`src/rtl/pool_port_sched_2_pkg.sv`:
```
// pool_port_sched_2_pkg: shared state encoding and default widths for pool port schedulers
package pool_port_sched_2_pkg;
    typedef enum logic [1:0] {
        ST_IDLE    = 2'd0,
        ST_PRODUCE = 2'd1,
        ST_FULL    = 2'd2,
        ST_CONSUME = 2'd3
    } sched_state_e;

    localparam int POOL_ADDR_WIDTH_DEF = 10;
    localparam int WCNT_WIDTH_DEF      = 12;
endpackage

```
`src/rtl/pool_port_sched_2_sat_strobe_cnt.sv`:
```
// sat_strobe_cnt: saturating counter adding up to two strobes per cycle
module sat_strobe_cnt #(
    parameter int WIDTH = 12
) (
    input  logic             clock,
    input  logic             reset,
    input  logic             inc0,
    input  logic             inc1,
    input  logic             clr,
    input  logic             en,
    output logic [WIDTH-1:0] count
);
    logic [WIDTH-1:0] cnt_q, cnt_d;
    logic [WIDTH:0]   sum;

    // next count: clear wins, otherwise add strobes and clamp at all-ones
    always_comb begin
        sum   = {1'b0, cnt_q} + {{WIDTH{1'b0}}, inc0} + {{WIDTH{1'b0}}, inc1};
        cnt_d = clr ? '0 : en ? (sum[WIDTH] ? '1 : sum[WIDTH-1:0]) : cnt_q;
    end

    // count register
    always_ff @(posedge clock) begin
        if (reset) cnt_q <= '0;
        else       cnt_q <= cnt_d;
    end

    assign count = cnt_q;
endmodule

```
`src/rtl/pool_port_sched_2.sv`:
```
// pool_port_sched_2: layer-2 pool memory port arbiter and layer hand-off sequencer
module pool_port_sched_2
    import pool_port_sched_2_pkg::*;
#(
    parameter int POOL_ADDR_WIDTH = POOL_ADDR_WIDTH_DEF,
    parameter int WCNT_WIDTH      = WCNT_WIDTH_DEF
) (
    input  logic                       clock,
    input  logic                       reset,
    input  logic                       prod_start,
    input  logic                       prod_done,
    input  logic [POOL_ADDR_WIDTH-1:0] prod_address_a,
    input  logic [POOL_ADDR_WIDTH-1:0] prod_address_b,
    input  logic                       prod_rden_a,
    input  logic                       prod_rden_b,
    input  logic                       prod_wren_a,
    input  logic                       prod_wren_b,
    input  logic                       cons_req,
    input  logic                       cons_done,
    input  logic [POOL_ADDR_WIDTH-1:0] cons_address_a,
    input  logic [POOL_ADDR_WIDTH-1:0] cons_address_b,
    input  logic                       cons_rden_a,
    input  logic                       cons_rden_b,
    output logic [POOL_ADDR_WIDTH-1:0] mem_address_a,
    output logic [POOL_ADDR_WIDTH-1:0] mem_address_b,
    output logic                       mem_rden_a,
    output logic                       mem_rden_b,
    output logic                       mem_wren_a,
    output logic                       mem_wren_b,
    output logic                       layer_enable,
    output logic                       layer_clear,
    output logic                       next_enable,
    output logic [WCNT_WIDTH-1:0]      frame_words,
    output logic [1:0]                 state,
    output logic                       err_access
);
    sched_state_e state_q, state_d;
    logic         clear_q, clear_d;
    logic         err_q, err_d;
    logic         prod_own, cons_own, start_frame;

    assign prod_own    = state_q == ST_PRODUCE;
    assign cons_own    = state_q == ST_CONSUME;
    assign start_frame = state_q == ST_IDLE && prod_start;

    // next state, first-cycle clear pulse and sticky blocked-strobe flag
    always_comb begin
        state_d = state_q;
        case (state_q)
            ST_IDLE:    if (prod_start) state_d = ST_PRODUCE;
            ST_PRODUCE: if (prod_done)  state_d = ST_FULL;
            ST_FULL:    if (cons_req)   state_d = ST_CONSUME;
            ST_CONSUME: if (cons_done)  state_d = ST_IDLE;
            default:                    state_d = ST_IDLE;
        endcase
        clear_d = start_frame;
        err_d   = err_q
                | (!prod_own && (prod_rden_a || prod_rden_b || prod_wren_a || prod_wren_b))
                | (!cons_own && (cons_rden_a || cons_rden_b));
    end

    // state and flag registers; reset overrides any transition
    always_ff @(posedge clock) begin
        if (reset) begin
            state_q <= ST_IDLE;
            clear_q <= 1'b0;
            err_q   <= 1'b0;
        end else begin
            state_q <= state_d;
            clear_q <= clear_d;
            err_q   <= err_d;
        end
    end

    // bus mux from the registered owner; consumer never writes, idle/full drive zero
    always_comb begin
        mem_address_a = prod_own ? prod_address_a : cons_own ? cons_address_a : '0;
        mem_address_b = prod_own ? prod_address_b : cons_own ? cons_address_b : '0;
        mem_rden_a    = prod_own ? prod_rden_a : cons_own & cons_rden_a;
        mem_rden_b    = prod_own ? prod_rden_b : cons_own & cons_rden_b;
        mem_wren_a    = prod_own & prod_wren_a;
        mem_wren_b    = prod_own & prod_wren_b;
    end

    sat_strobe_cnt #(.WIDTH(WCNT_WIDTH)) u_cnt (
        .clock (clock),
        .reset (reset),
        .inc0  (prod_wren_a),
        .inc1  (prod_wren_b),
        .clr   (start_frame),
        .en    (prod_own),
        .count (frame_words)
    );

    assign layer_enable = prod_own;
    assign layer_clear  = clear_q;
    assign next_enable  = cons_own;
    assign state        = state_q;
    assign err_access   = err_q;
endmodule

```
`config.mk`:
```
export PLATFORM = asap7
export DESIGN_NAME = pool_port_sched_2
export DESIGN_NICKNAME = d
export VERILOG_FILES = /design/src/rtl/pool_port_sched_2_pkg.sv /design/src/rtl/pool_port_sched_2_sat_strobe_cnt.sv /design/src/rtl/pool_port_sched_2.sv
export SDC_FILE = /design/constraint.sdc
export NUM_CORES = 1
export LEC_CHECK = 0
export ABC_CLOCK_PERIOD_IN_PS = 220
export BUFFER_PORTS_ARGS = -buffer_cell BUFx4_ASAP7_75t_R
export CAP_MARGIN = 40
export CORE_ASPECT_RATIO = 0.8
export CORE_MARGIN = 1
export CORE_UTILIZATION = 35
export CORNER = BC
export DETAILED_ROUTE_END_ITERATION = 8
export MAX_ROUTING_LAYER = M5
export PLACE_DENSITY = 0.75
export SLEW_MARGIN = 20
export SYNTH_ARGS = -nofsm -noshare
export SYNTH_HDL_FRONTEND = slang
export SYNTH_SLANG_ARGS = --single-unit
```
`constraint.sdc`:
```
# times in ps, capacitances in fF
create_clock -name clock -period 220 [get_ports clock]
set_clock_uncertainty 5 [all_clocks]
set_input_delay 11 -clock clock [delete_from_list [all_inputs] [get_ports clock]]
set_output_delay 11 -clock clock [all_outputs]
set_load 1 [all_outputs]
```
==> insert_results.sql, run 1 <==
INSERT INTO impl_metrics (metric_group, metric, value, unit) VALUES
('global_route', 'gr-total-overflow', '0', ''),
('global_route', 'grt_first_pass_wirelength', '815', 'um'),
('sta', 'finalCritPeriodShare', '92.6', '%'),
('clock_tree', 'root_buffer', 'BUFx2_ASAP7_75t_R', ''),
('clock_tree', 'cts_buffer_depth', '2', ''),
('drt', 'm4_wirelength', '39', 'um'),
('job', 'max_cap_violations', '0', ''),
('drt', 'drt-initial-drc-count', '29', ''),
('worst_setup_path', 'cp_top_family', 'buffers and inverters', ''),
('die', 'coreArea', '50.6', 'sq um'),
('global_route', 'grt.m3_usage', '12.4', '%'),
('power_and_ir_drop', 'power.leakage', '22.0', 'nW'),
('worst_setup_path', 'timing.critical_path.slowest_cell_delay', '56', 'ps'),
('finish', 'layout_common_cells', 'BUFx4_ASAP7_75t_R, AND2x2_ASAP7_75t_R, AO21x1_ASAP7_75t_R', ''),
('sta', 'setup_viol', '0', ''),
('clock_tree', 'htreeDepth', '1', ''),
('die', 'count_of_boundary_i_o_pins', '94', ''),
('finish', 'final_cell_area', '30.1', 'sq um'),
('finish', 'final_layout_size_suffix_gt1_share', '63.6', '%'),
('worst_setup_path', 'reg2reg_setup_slack', '24', 'ps'),
('worst_setup_path', 'setup.worst_path.end_class', 'primary output', ''),
('die', 'initial_utilization', '37.1', '%'),
('global_route', 'globalRoute.busiestLayer', 'M2', ''),
('worst_setup_path', 'ff2ff_path_depth', '7', ''),
('yosys', 'mean_post_synth_cell_area', '0.106', 'sq um'),
('die', 'die_area', '87.2', 'sq um'),
('sta', 'fin_setup_tns', '0', 'ps'),
('sta', 'rsz0062_at_grt', 'false', ''),
('finish', 'n_antenna_cell', '0', ''),
('worst_setup_path', 'r2r_end', 'u_cnt.count[5]', ''),
('die', 'row_count', '23', ''),
('yosys', 'synth.net_count', '231', ''),
('sta', 'tightestPinTransition', '49.8', 'ps'),
('clock_tree', 'post_cts.repair.setup_buffers', '0', ''),
('global_route', 'grt_util_m2', '14.5', '%'),
('finish', 'multiInputGateArea', '12.4', 'sq um'),
('drt', 'dr_wl_m3', '209', 'um'),
('global_route', 'grt_max_degree', '30', ''),
('drt', 'number_of_vias_after_detailed_routing', '1856', ''),
('worst_setup_path', 'path_cells', 'INVx1 > BUFx6f > AND2x2 > BUFx4', ''),
('yosys', 'synth_seq_area_share', '24.8', '%'),
('worst_setup_path', 'cp_max_fo', '21', ''),
('clock_tree', 'clk_pin_slew', '21', 'ps'),
('finish', 'sequential_cell_area', '4.67', 'sq um'),
('worst_setup_path', 'cp.buffers_inverters', '3', ''),
('finish', 'syn2layout_area_growth', '60.3', '%'),
('worst_setup_path', 'worstReg2RegStart', 'u_cnt.count[0]', ''),
('yosys', 'ys_seq_elements', '16', ''),
('die', 'die_y', '8.55', 'um'),
('worst_setup_path', 'worst-setup-path-type', 'flop to primary output', ''),
('power_and_ir_drop', 'max-vdd-ir-drop', '2.76', 'mV'),
('sta', 'worst_hold_slack', '1.69', 'ps'),
('sta', 'final_hold_viol_count', '0', ''),
('min_path', 'hold_path_end', 'state[1]', ''),
('sta', 'finalCriticalPeriod', '204', 'ps'),
('clock_tree', 'numCtsBuffers', '3', ''),
('finish', 'final_core_utilization', '59.5', '%'),
('finish', 'filler_cell_count', '290', ''),
('worst_setup_path', 'critPathSlowestCell', 'DFFHQNx1_ASAP7_75t_R', ''),
('power_and_ir_drop', 'p_total', '334', 'uW'),
('worst_setup_path', 'crit_arrival', '188', 'ps'),
('power_and_ir_drop', 'powerDensity', '11100', 'mW/mm^2'),
('drt', 'drc_errors', '0', ''),
('drt', 'drt.antenna.violating_nets', '0', ''),
('placed_design', 'placedInstanceArea', '29.6', 'sq um'),
('clock_tree', 'tritoncts_num_sinks', '16', ''),
('yosys', 'synth-warning-count', '1', ''),
('run_status', 'run_status', 'completed', ''),
('global_route', 'grtUsageTotal', '9.39', '%'),
('yosys', 'post_synth_num_cell_types', '21', ''),
('drt', 'routed_wirelength', '505', 'um');
-- synth_stat cells --
cell	number	area, sq um
DFFHQNx1_ASAP7_75t_R	16	4.67
AO21x1_ASAP7_75t_R	25	2.19
AND2x2_ASAP7_75t_R	48	4.20
OR2x6_ASAP7_75t_R	1	0.175
OA211x2_ASAP7_75t_R	3	0.350
AOI21x1_ASAP7_75t_R	1	0.117
OAI21x1_ASAP7_75t_R	3	0.350
BUFx2_ASAP7_75t_R	10	0.729
AND3x2_ASAP7_75t_R	1	0.102
XNOR2x2_ASAP7_75t_R	4	0.642
INVx1_ASAP7_75t_R	23	1.01
OA21x2_ASAP7_75t_R	9	0.919
AND3x1_ASAP7_75t_R	7	0.612
XNOR2x1_ASAP7_75t_R	1	0.175
OR3x1_ASAP7_75t_R	4	0.350
OR2x2_ASAP7_75t_R	2	0.175
FAx1_ASAP7_75t_R	1	0.204
NAND2x1_ASAP7_75t_R	4	0.350
OR4x1_ASAP7_75t_R	6	0.612
OR5x1_ASAP7_75t_R	3	0.350
NOR2x1_ASAP7_75t_R	6	0.525
-- layout make-up --
type | instances | area share (%)
clock buffer | 4 | 1.11
inverter | 23 | 3.34
multi-input combinational | 129 | 41.1
sequential | 16 | 15.5
tap | 46 | 4.45
timing repair buffer | 103 | 34.5
-- worst max path at each step --
stage | start | endpoint | slack (ps) | depth (start not counted)
after global placement | u_cnt.count[0] | u_cnt.count[5] | 26 | 7
after CTS | state[0] | mem_address_a[8] | 19 | 4
after global routing | state[0] | mem_address_a[8] | 10 | 4
after floorplan | u_cnt.count[0] | u_cnt.count[6] | 22 | 6
after detailed placement | u_cnt.count[0] | u_cnt.count[5] | 23 | 7
final | state[0] | mem_address_a[8] | 16 | 4
-- sequential cells by signal, indices dropped and copies added, names as in the netlist --
signal,count
state,2
err_access,1
layer_clear,1
u_cnt.count,12
-- where the power goes --
part	internal [mW]	leakage, nW	switching [mW]	total [mW]
registers	0.113	2.61	0.00340	0.117
logic	0.103	19.2	0.0501	0.153
clock network	0.0294	0.217	0.0355	0.0649
-- metal layers --
layer / vias up / share of wire, %
M1: 769 / -
M2: 868 / 35
M3: 122 / 41
M4: 97 / 7.7
M5: 0 / 16
M6: 0 / 0
M7: - / 0
-- through the flow --
step | cells | worst slack [ps]
5_1_grt | 321 | 9.68
2_1_floorplan | 178 | 22.1
4_1_cts | 321 | 18.6
3_3_place_gp | 314 | 25.5
3_5_place_dp | 314 | 22.8
6_report | 321 | 16.3
-- what timing repair did --
action | 4_1_cts | 5_1_grt
endpoints found under the hold margin | 3 | 0
setup endpoints to repair | 0 | 0
gates resized for setup | 0 | 0
hold buffers | 3 | 0
-- cell families (layout without fill, tap and decap cells) --
logic type               after synthesis  count (layout)  synth area share [%]
adder cells (fa/ha/maj)                1               1                  1.09
buffers and inverters                 33             130                  9.23
AND/OR/NAND/NOR                       82              82                  39.6
flip-flops                            16              16                  24.8
XOR/XNOR                               5               5                  4.34
AO/OA/AOI/OAI                         41              41                  20.9
-- tightest hold or removal path: cells and delay by family --
kind,cells,cell delay [ps]
AOI/OAI and AO/OA,1,14
buffers and inverters,1,16
and+or+nand+nor,1,12
No activity file was read; power rests on OpenSTA's default activity.
==> inputs of run 2 (changes only) <==
CORE_MARGIN = 0.75   (was 1)
HOLD_SLACK_MARGIN = 2.0   (was unset)
==> run 2 against run 1 <==
Against the previous run:
- non-clock buffer count decreased by 1
- count of clock-buffer cells in the layout decreased by 1
- largest cell class unchanged
- largest power group unchanged
- final cell count stayed put
- utilization decreased by 2.9 points
- first-iteration DRC count down 6.9%
- via count fell by 1.7%
- global-route usage is 0.064 points lower
- die area decreased by 10%
- setup slack gained 4.4 ps
==> insert_results.sql, run 2 (synthesis results as in run 1) <==
INSERT INTO impl_metrics (metric_group, metric, value, unit) VALUES
('worst_setup_path', 'worst-setup-path-type', 'flop to primary output', ''),
('min_path', 'timing.hold.worst.class', 'input pin to flop', ''),
('global_route', 'gr-total-overflow', '0', ''),
('drt', 'routed_wirelength', '463', 'um'),
('global_route', 'grtUsageTotal', '9.33', '%'),
('drt', 'routedLengthm2', '169', 'um'),
('finish', 'final_layout_size_suffix_gt1_share', '63.4', '%'),
('finish', 'syn2layout_area_growth', '59.1', '%'),
('placed_design', 'detailedPlacementHpwl', '384', 'um'),
('worst_setup_path', 'cp_max_fo', '26', ''),
('clock_tree', 'cts_resized', '0', ''),
('clock_tree', 'clk_pin_slew', '20', 'ps'),
('drt', 'post_drt_wl_per_cell', '1.44', 'um'),
('finish', 'layout_common_cells', 'BUFx4_ASAP7_75t_R, AND2x2_ASAP7_75t_R, AO21x1_ASAP7_75t_R', ''),
('finish', 'final_cell_area', '29.9', 'sq um'),
('drt', 'drt.antenna.violating_nets', '0', ''),
('clock_tree', 'tritoncts_num_sinks', '16', ''),
('drt', 'm4_wirelength', '36', 'um'),
('sta', 'finalCriticalPeriod', '199', 'ps'),
('sta', 'rsz0062_at_grt', 'false', ''),
('finish', 'n_antenna_cell', '0', ''),
('die', 'coreArea', '52.8', 'sq um'),
('finish', 'sequential_cell_area', '4.67', 'sq um'),
('worst_setup_path', 'critPathRequiredTime', '204', 'ps'),
('drt', 'number_of_vias_after_detailed_routing', '1825', ''),
('sta', 'max_freq', '5020', 'MHz'),
('sta', 'final_hold_viol_count', '0', ''),
('drt', 'dr_wl_m3', '194', 'um'),
('clock_tree', 'root_buffer', 'BUFx2_ASAP7_75t_R', ''),
('finish', 'largest_reg_flops', '12', ''),
('placed_design', 'port_buffers', '93', ''),
('clock_tree', 'htreeDepth', '1', ''),
('run_status', 'run_status', 'completed', ''),
('power_and_ir_drop', 'power.leakage', '21.7', 'nW'),
('die', 'row_count', '24', ''),
('die', 'die-width', '9.69', 'um'),
('worst_setup_path', 'setup.worst_path.end_class', 'primary output', ''),
('worst_setup_path', 'critPathLaunchType', 'flop', ''),
('clock_tree', 'worst_skew_late_latency', '32', 'ps'),
('drt', 'post_drt_via_cell_ratio', '5.69', ''),
('drt', 'drt-initial-drc-count', '27', ''),
('power_and_ir_drop', 'powerDensity', '10700', 'mW/mm^2'),
('job', 'max_cap_violations', '0', ''),
('sta', 'tightestPinTransition', '58.8', 'ps'),
('die', 'initial_utilization', '35.6', '%'),
('die', 'count_of_boundary_i_o_pins', '94', ''),
('power_and_ir_drop', 'p_total', '320', 'uW'),
('finish', 'final_common_cell', 'BUFx4_ASAP7_75t_R', ''),
('sta', 'report.final.slew_viol_count', '0', ''),
('global_route', 'grt_max_degree', '30', ''),
('die', 'die_y', '8.05', 'um'),
('die', 'die_area', '78.1', 'sq um'),
('finish', 'multiInputGateArea', '12.4', 'sq um'),
('clock_tree', 'cts_buffer_depth', '2', ''),
('sta', 'fin_setup_tns', '0', 'ps'),
('clock_tree', 'tritoncts', 'built', ''),
('drt', 'route.top_layer_used', 'M5', ''),
('clock_tree', 'count_of_hold_buffers_inserted_by_post_cts_repair', '3', ''),
('worst_setup_path', 'crit_arrival', '183', 'ps'),
('sta', 'setup_viol', '0', ''),
('global_route', 'grt_first_pass_wirelength', '756', 'um'),
('sta', 'timing.slew.headroom', '81.6', '%'),
('power_and_ir_drop', 'max-vdd-ir-drop', '2.64', 'mV'),
('placed_design', 'placedInstanceArea', '29.4', 'sq um'),
('global_route', 'via_count_of_the_first_global_routing_pass', '1813', ''),
('placed_design', 'gp_routability_congestion', '0.570', ''),
('drt', 'drc_errors', '0', ''),
('finish', 'num-nets-final', '328', ''),
('clock_tree', 'post_cts.repair.setup_buffers', '0', ''),
('sta', 'finalCritPeriodShare', '90.6', '%'),
('finish', 'filler_cell_count', '302', ''),
('clock_tree', 'numCtsBuffers', '3', ''),
('drt', 'first_pass_iters', '2', '');
==> run 2: layer usage <==
layer	up-vias	track usage (%)
M1	764	-
M6	0	-
M4	76	2.80
M5	0	5.59
M7	-	-
M3	136	13.0
M2	849	14.2
==> run 2: stage by stage <==
step                      hold WS (ps)  util [%]  setup WS, ps  cells
final                             3.65      56.6          20.7    321
after global routing              3.24      56.6          13.1    321
after CTS                         2.60      56.5          22.4    320
after detailed placement          22.1      55.6          21.2    314
after global placement            21.9      55.6          24.9    314
after floorplan                   2.32         -          22.1    178
==> run 2: cell type report <==
| class | count | area share (%) |
|---|---|---|
| multi-input cells | 129 | 41.4 |
| repair buffers | 102 | 34.2 |
| flip-flops and latches | 16 | 15.6 |
| well taps | 48 | 4.68 |
| inverters | 23 | 3.36 |
| clock buffers | 3 | 0.731 |
==> run 2: final timing paths <==
| path | start | to | slack (ps) | depth (start not counted) |
|---|---|---|---|---|
| max reg2reg | u_cnt.count[0] | u_cnt.count[5] | 24 | 7 |
| min reg2reg | u_cnt.count[11] | u_cnt.count[11] | 34 | 1 |
| max | state[0] | mem_address_a[2] | 21 | 4 |
| min | prod_start | layer_clear | 4 | 3 |
==> run 2: worst max-delay path, cell delays in order, from the launching register on <==
cell and delay [ps]:
DFFHQNx1_ASAP7_75t_R 56, INVx1_ASAP7_75t_R 19, BUFx3_ASAP7_75t_R 30, AND2x2_ASAP7_75t_R 23
BUFx4_ASAP7_75t_R 18
==> run 2: power by group <==
group | switching (mW) | leakage (nW) | total, mW | internal [mW]
registers | 0.00343 | 2.61 | 0.117 | 0.113
logic | 0.0495 | 19.0 | 0.151 | 0.102
clock network | 0.0333 | 0.130 | 0.0519 | 0.0186
==> inputs of run 3 (changes only) <==
ABC_CLOCK_PERIOD_IN_PS = unset   (was 220)
BUFFER_PORTS_ARGS = -buffer_cell BUFx2_ASAP7_75t_R   (was -buffer_cell BUFx4_ASAP7_75t_R)
==> run 3 against run 2 <==
Against the previous run:
- first-iteration DRC count decreased by 22%
- final cell count increased by 1.6%
- register-to-register slack improved by 2 ps
- sequential power about the same
- utilization decreased by 4.4 points
- global-route usage decreased by 0.23 points
- combinational power decreased by 13%
- sequential share of layout area increased by 1.3 points
- sequential cell count unchanged
- largest power group unchanged
==> insert_results.sql, run 3 (synthesis results as in run 1) <==
INSERT INTO impl_metrics (metric_group, metric, value, unit) VALUES
('clock_tree', 'tritoncts_num_sinks', '16', ''),
('finish', 'final_core_utilization', '52.2', '%'),
('power_and_ir_drop', 'comb_power_share', '43.9', '%'),
('sta', 'tightestPinTransition', '53.9', 'ps'),
('sta', 'timing.final.ws_setup', '25.3', 'ps'),
('power_and_ir_drop', 'power.leakage', '19.1', 'nW'),
('clock_tree', 'cts_buffer_depth', '2', ''),
('sta', 'setup_viol', '0', ''),
('min_path', 'timing.hold.worst.class', 'input pin to flop', ''),
('worst_setup_path', 'cp_max_fo', '6', ''),
('sta', 'finalCritPeriodShare', '88.5', '%'),
('power_and_ir_drop', 'p_int', '212', 'uW'),
('sta', 'fin_setup_tns', '0', 'ps'),
('die', 'die-width', '9.69', 'um'),
('clock_tree', 'post_cts.repair.setup_buffers', '0', ''),
('worst_setup_path', 'cp_top_family', 'simple AND/OR/NAND/NOR gates', ''),
('worst_setup_path', 'timing.critical_path.slowest_cell_delay', '45', 'ps'),
('power_and_ir_drop', 'p_seq_share', '38.6', '%'),
('placed_design', 'dpl_worst_slack', '23.1', 'ps'),
('worst_setup_path', 'cp.buffers_inverters', '1', ''),
('worst_setup_path', 'critPathRequiredTime', '239', 'ps'),
('sta', 'finalCriticalPeriod', '195', 'ps'),
('global_route', 'gr-total-overflow', '0', ''),
('global_route', 'grt_max_degree', '30', ''),
('global_route', 'grtUsageTotal', '9.10', '%'),
('finish', 'num-nets-final', '333', ''),
('clock_tree', 'root_buffer', 'BUFx2_ASAP7_75t_R', ''),
('power_and_ir_drop', 'clockPowerShare', '17.4', '%'),
('clock_tree', 'clk_pin_slew', '20', 'ps'),
('sta', 'final_hold_viol_count', '0', ''),
('placed_design', 'gp_routability_congestion', '0.571', ''),
('drt', 'drc_errors', '0', ''),
('global_route', 'via_count_of_the_first_global_routing_pass', '1816', ''),
('power_and_ir_drop', 'max-vdd-ir-drop', '2.83', 'mV'),
('sta', 'timing.slew.headroom', '83.1', '%'),
('placed_design', 'detailedPlacementHpwl', '376', 'um'),
('min_path', 'worst_hold_startpoint', 'cons_req', ''),
('worst_setup_path', 'critPathLaunchType', 'flop', ''),
('placed_design', 'port_buffers', '93', ''),
('drt', 'drt-initial-drc-count', '21', ''),
('finish', 'filler_cell_count', '294', ''),
('worst_setup_path', 'path_cells', 'FAx1 > INVx1 > OR5x1 > OR2x6 > OR4x1 > AOI21x1', ''),
('drt', 'drt.antenna.violating_nets', '0', ''),
('finish', 'largest_reg_flops', '12', ''),
('finish', 'syn2layout_area_growth', '46.9', '%'),
('run_status', 'run_status', 'completed', ''),
('drt', 'routed_wirelength', '446', 'um'),
('worst_setup_path', 'setup.worst_path.end_class', 'flop', ''),
('die', 'count_of_boundary_i_o_pins', '94', ''),
('worst_setup_path', 'worst-setup-path-type', 'flop to flop', ''),
('finish', 'layout_common_cells', 'BUFx2_ASAP7_75t_R, AND2x2_ASAP7_75t_R, AO21x1_ASAP7_75t_R', ''),
('worst_setup_path', 'critPathSlowestCell', 'DFFHQNx1_ASAP7_75t_R', ''),
('clock_tree', 'tritoncts', 'built', ''),
('worst_setup_path', 'worstReg2RegStart', 'u_cnt.count[0]', ''),
('sta', 'rsz0062_at_grt', 'false', ''),
('sta', 'worst_hold_slack', '5.39', 'ps'),
('finish', 'final_common_cell', 'BUFx2_ASAP7_75t_R', ''),
('die', 'row_count', '24', ''),
('power_and_ir_drop', 'power_switching', '86.9', 'uW'),
('power_and_ir_drop', 'powerDensity', '10800', 'mW/mm^2'),
('global_route', 'grt_first_pass_wirelength', '747', 'um'),
('power_and_ir_drop', 'netSwitchingFraction', '29.0', '%'),
('worst_setup_path', 'crit_arrival', '214', 'ps'),
('clock_tree', 'htreeDepth', '1', ''),
('die', 'coreArea', '52.8', 'sq um'),
('die', 'initial_utilization', '35.6', '%'),
('sta', 'max_freq', '5140', 'MHz'),
('finish', 'n_antenna_cell', '0', ''),
('drt', 'first_pass_iters', '2', ''),
('finish', 'final_layout_size_suffix_gt1_share', '64.0', '%'),
('job', 'max_cap_violations', '0', ''),
('sta', 'report.final.slew_viol_count', '0', ''),
('worst_setup_path', 'critical_path.startpoint', 'u_cnt.count[0]', ''),
('clock_tree', 'numCtsBuffers', '3', ''),
('die', 'die_area', '78.1', 'sq um'),
('drt', 'post_drt_wl_per_cell', '1.37', 'um'),
('drt', 'post_drt_via_cell_ratio', '5.67', ''),
('drt', 'number_of_vias_after_detailed_routing', '1848', ''),
('clock_tree', 'worst_skew_late_latency', '31', 'ps'),
('die', 'die_y', '8.05', 'um');
==> run 3: cell count changes in the layout (fill, tap and decap cells not counted) <==
cell | previous run | this run
BUFx4_ASAP7_75t_R | 93 | 0
BUFx3_ASAP7_75t_R | 5 | 8
BUFx2_ASAP7_75t_R | 7 | 102
==> run 3: stage by stage <==
step                power, mW  std cells  cell area, sq um
floorplan               0.204        178              18.8
global placement        0.249        317              26.9
detailed placement      0.249        317              26.9
CTS                     0.300        326              27.6
global route            0.309        326              27.6
finish                  0.299        326              27.6
==> run 3: power by group through the flow <==
stage / clock network, mW / registers [mW] / logic [mW]
6_report: 0.0522 / 0.115 / 0.131
5_1_grt: 0.0551 / 0.116 / 0.138
4_1_cts: 0.0524 / 0.115 / 0.132
3_5_place_dp: 0 / 0.120 / 0.130
3_3_place_gp: 0 / 0.120 / 0.129
2_1_floorplan: 0 / 0.120 / 0.0838
==> run 3: what timing repair did <==
item	CTS	global route
endpoints found under the hold margin	3	0
endpoints found under the setup margin	0	0
gates resized for setup	0	0
hold buffers	6	0
==> run 3: final cells by class <==
class / instances / area (sq um) / area share, %
Multi-Input combinational cell: 129 / 12.4 / 44.9
Timing Repair Buffer: 107 / 7.92 / 28.7
Sequential cell: 16 / 4.67 / 16.9
Tap cell: 48 / 1.40 / 5.07
Inverter: 23 / 1.01 / 3.65
Clock buffer: 3 / 0.219 / 0.792
==> run 3: path summary, 6_finish.rpt <==
| check | end | slack (ps) | depth (start not counted) |
|---|---|---|---|
| max | u_cnt.count[11] | 25 | 6 |
| min | state[0] | 5 | 3 |
| min reg2reg | u_cnt.count[11] | 34 | 1 |
| max reg2reg | u_cnt.count[11] | 25 | 6 |
==> run 3: worst min-delay path, cell delays in order <==
cell	delay, ps
BUFx2_ASAP7_75t_R	10
AO21x1_ASAP7_75t_R	13
OA211x2_ASAP7_75t_R	21
==> run 3: metal layers <==
metal	GRT usage, %	part of all wire [%]	wire length (um)
M5	4.99	14	61
M7	-	0	0
M3	12.9	41	181
M4	2.14	8.1	36
M6	-	0	0
M2	14.5	37	166
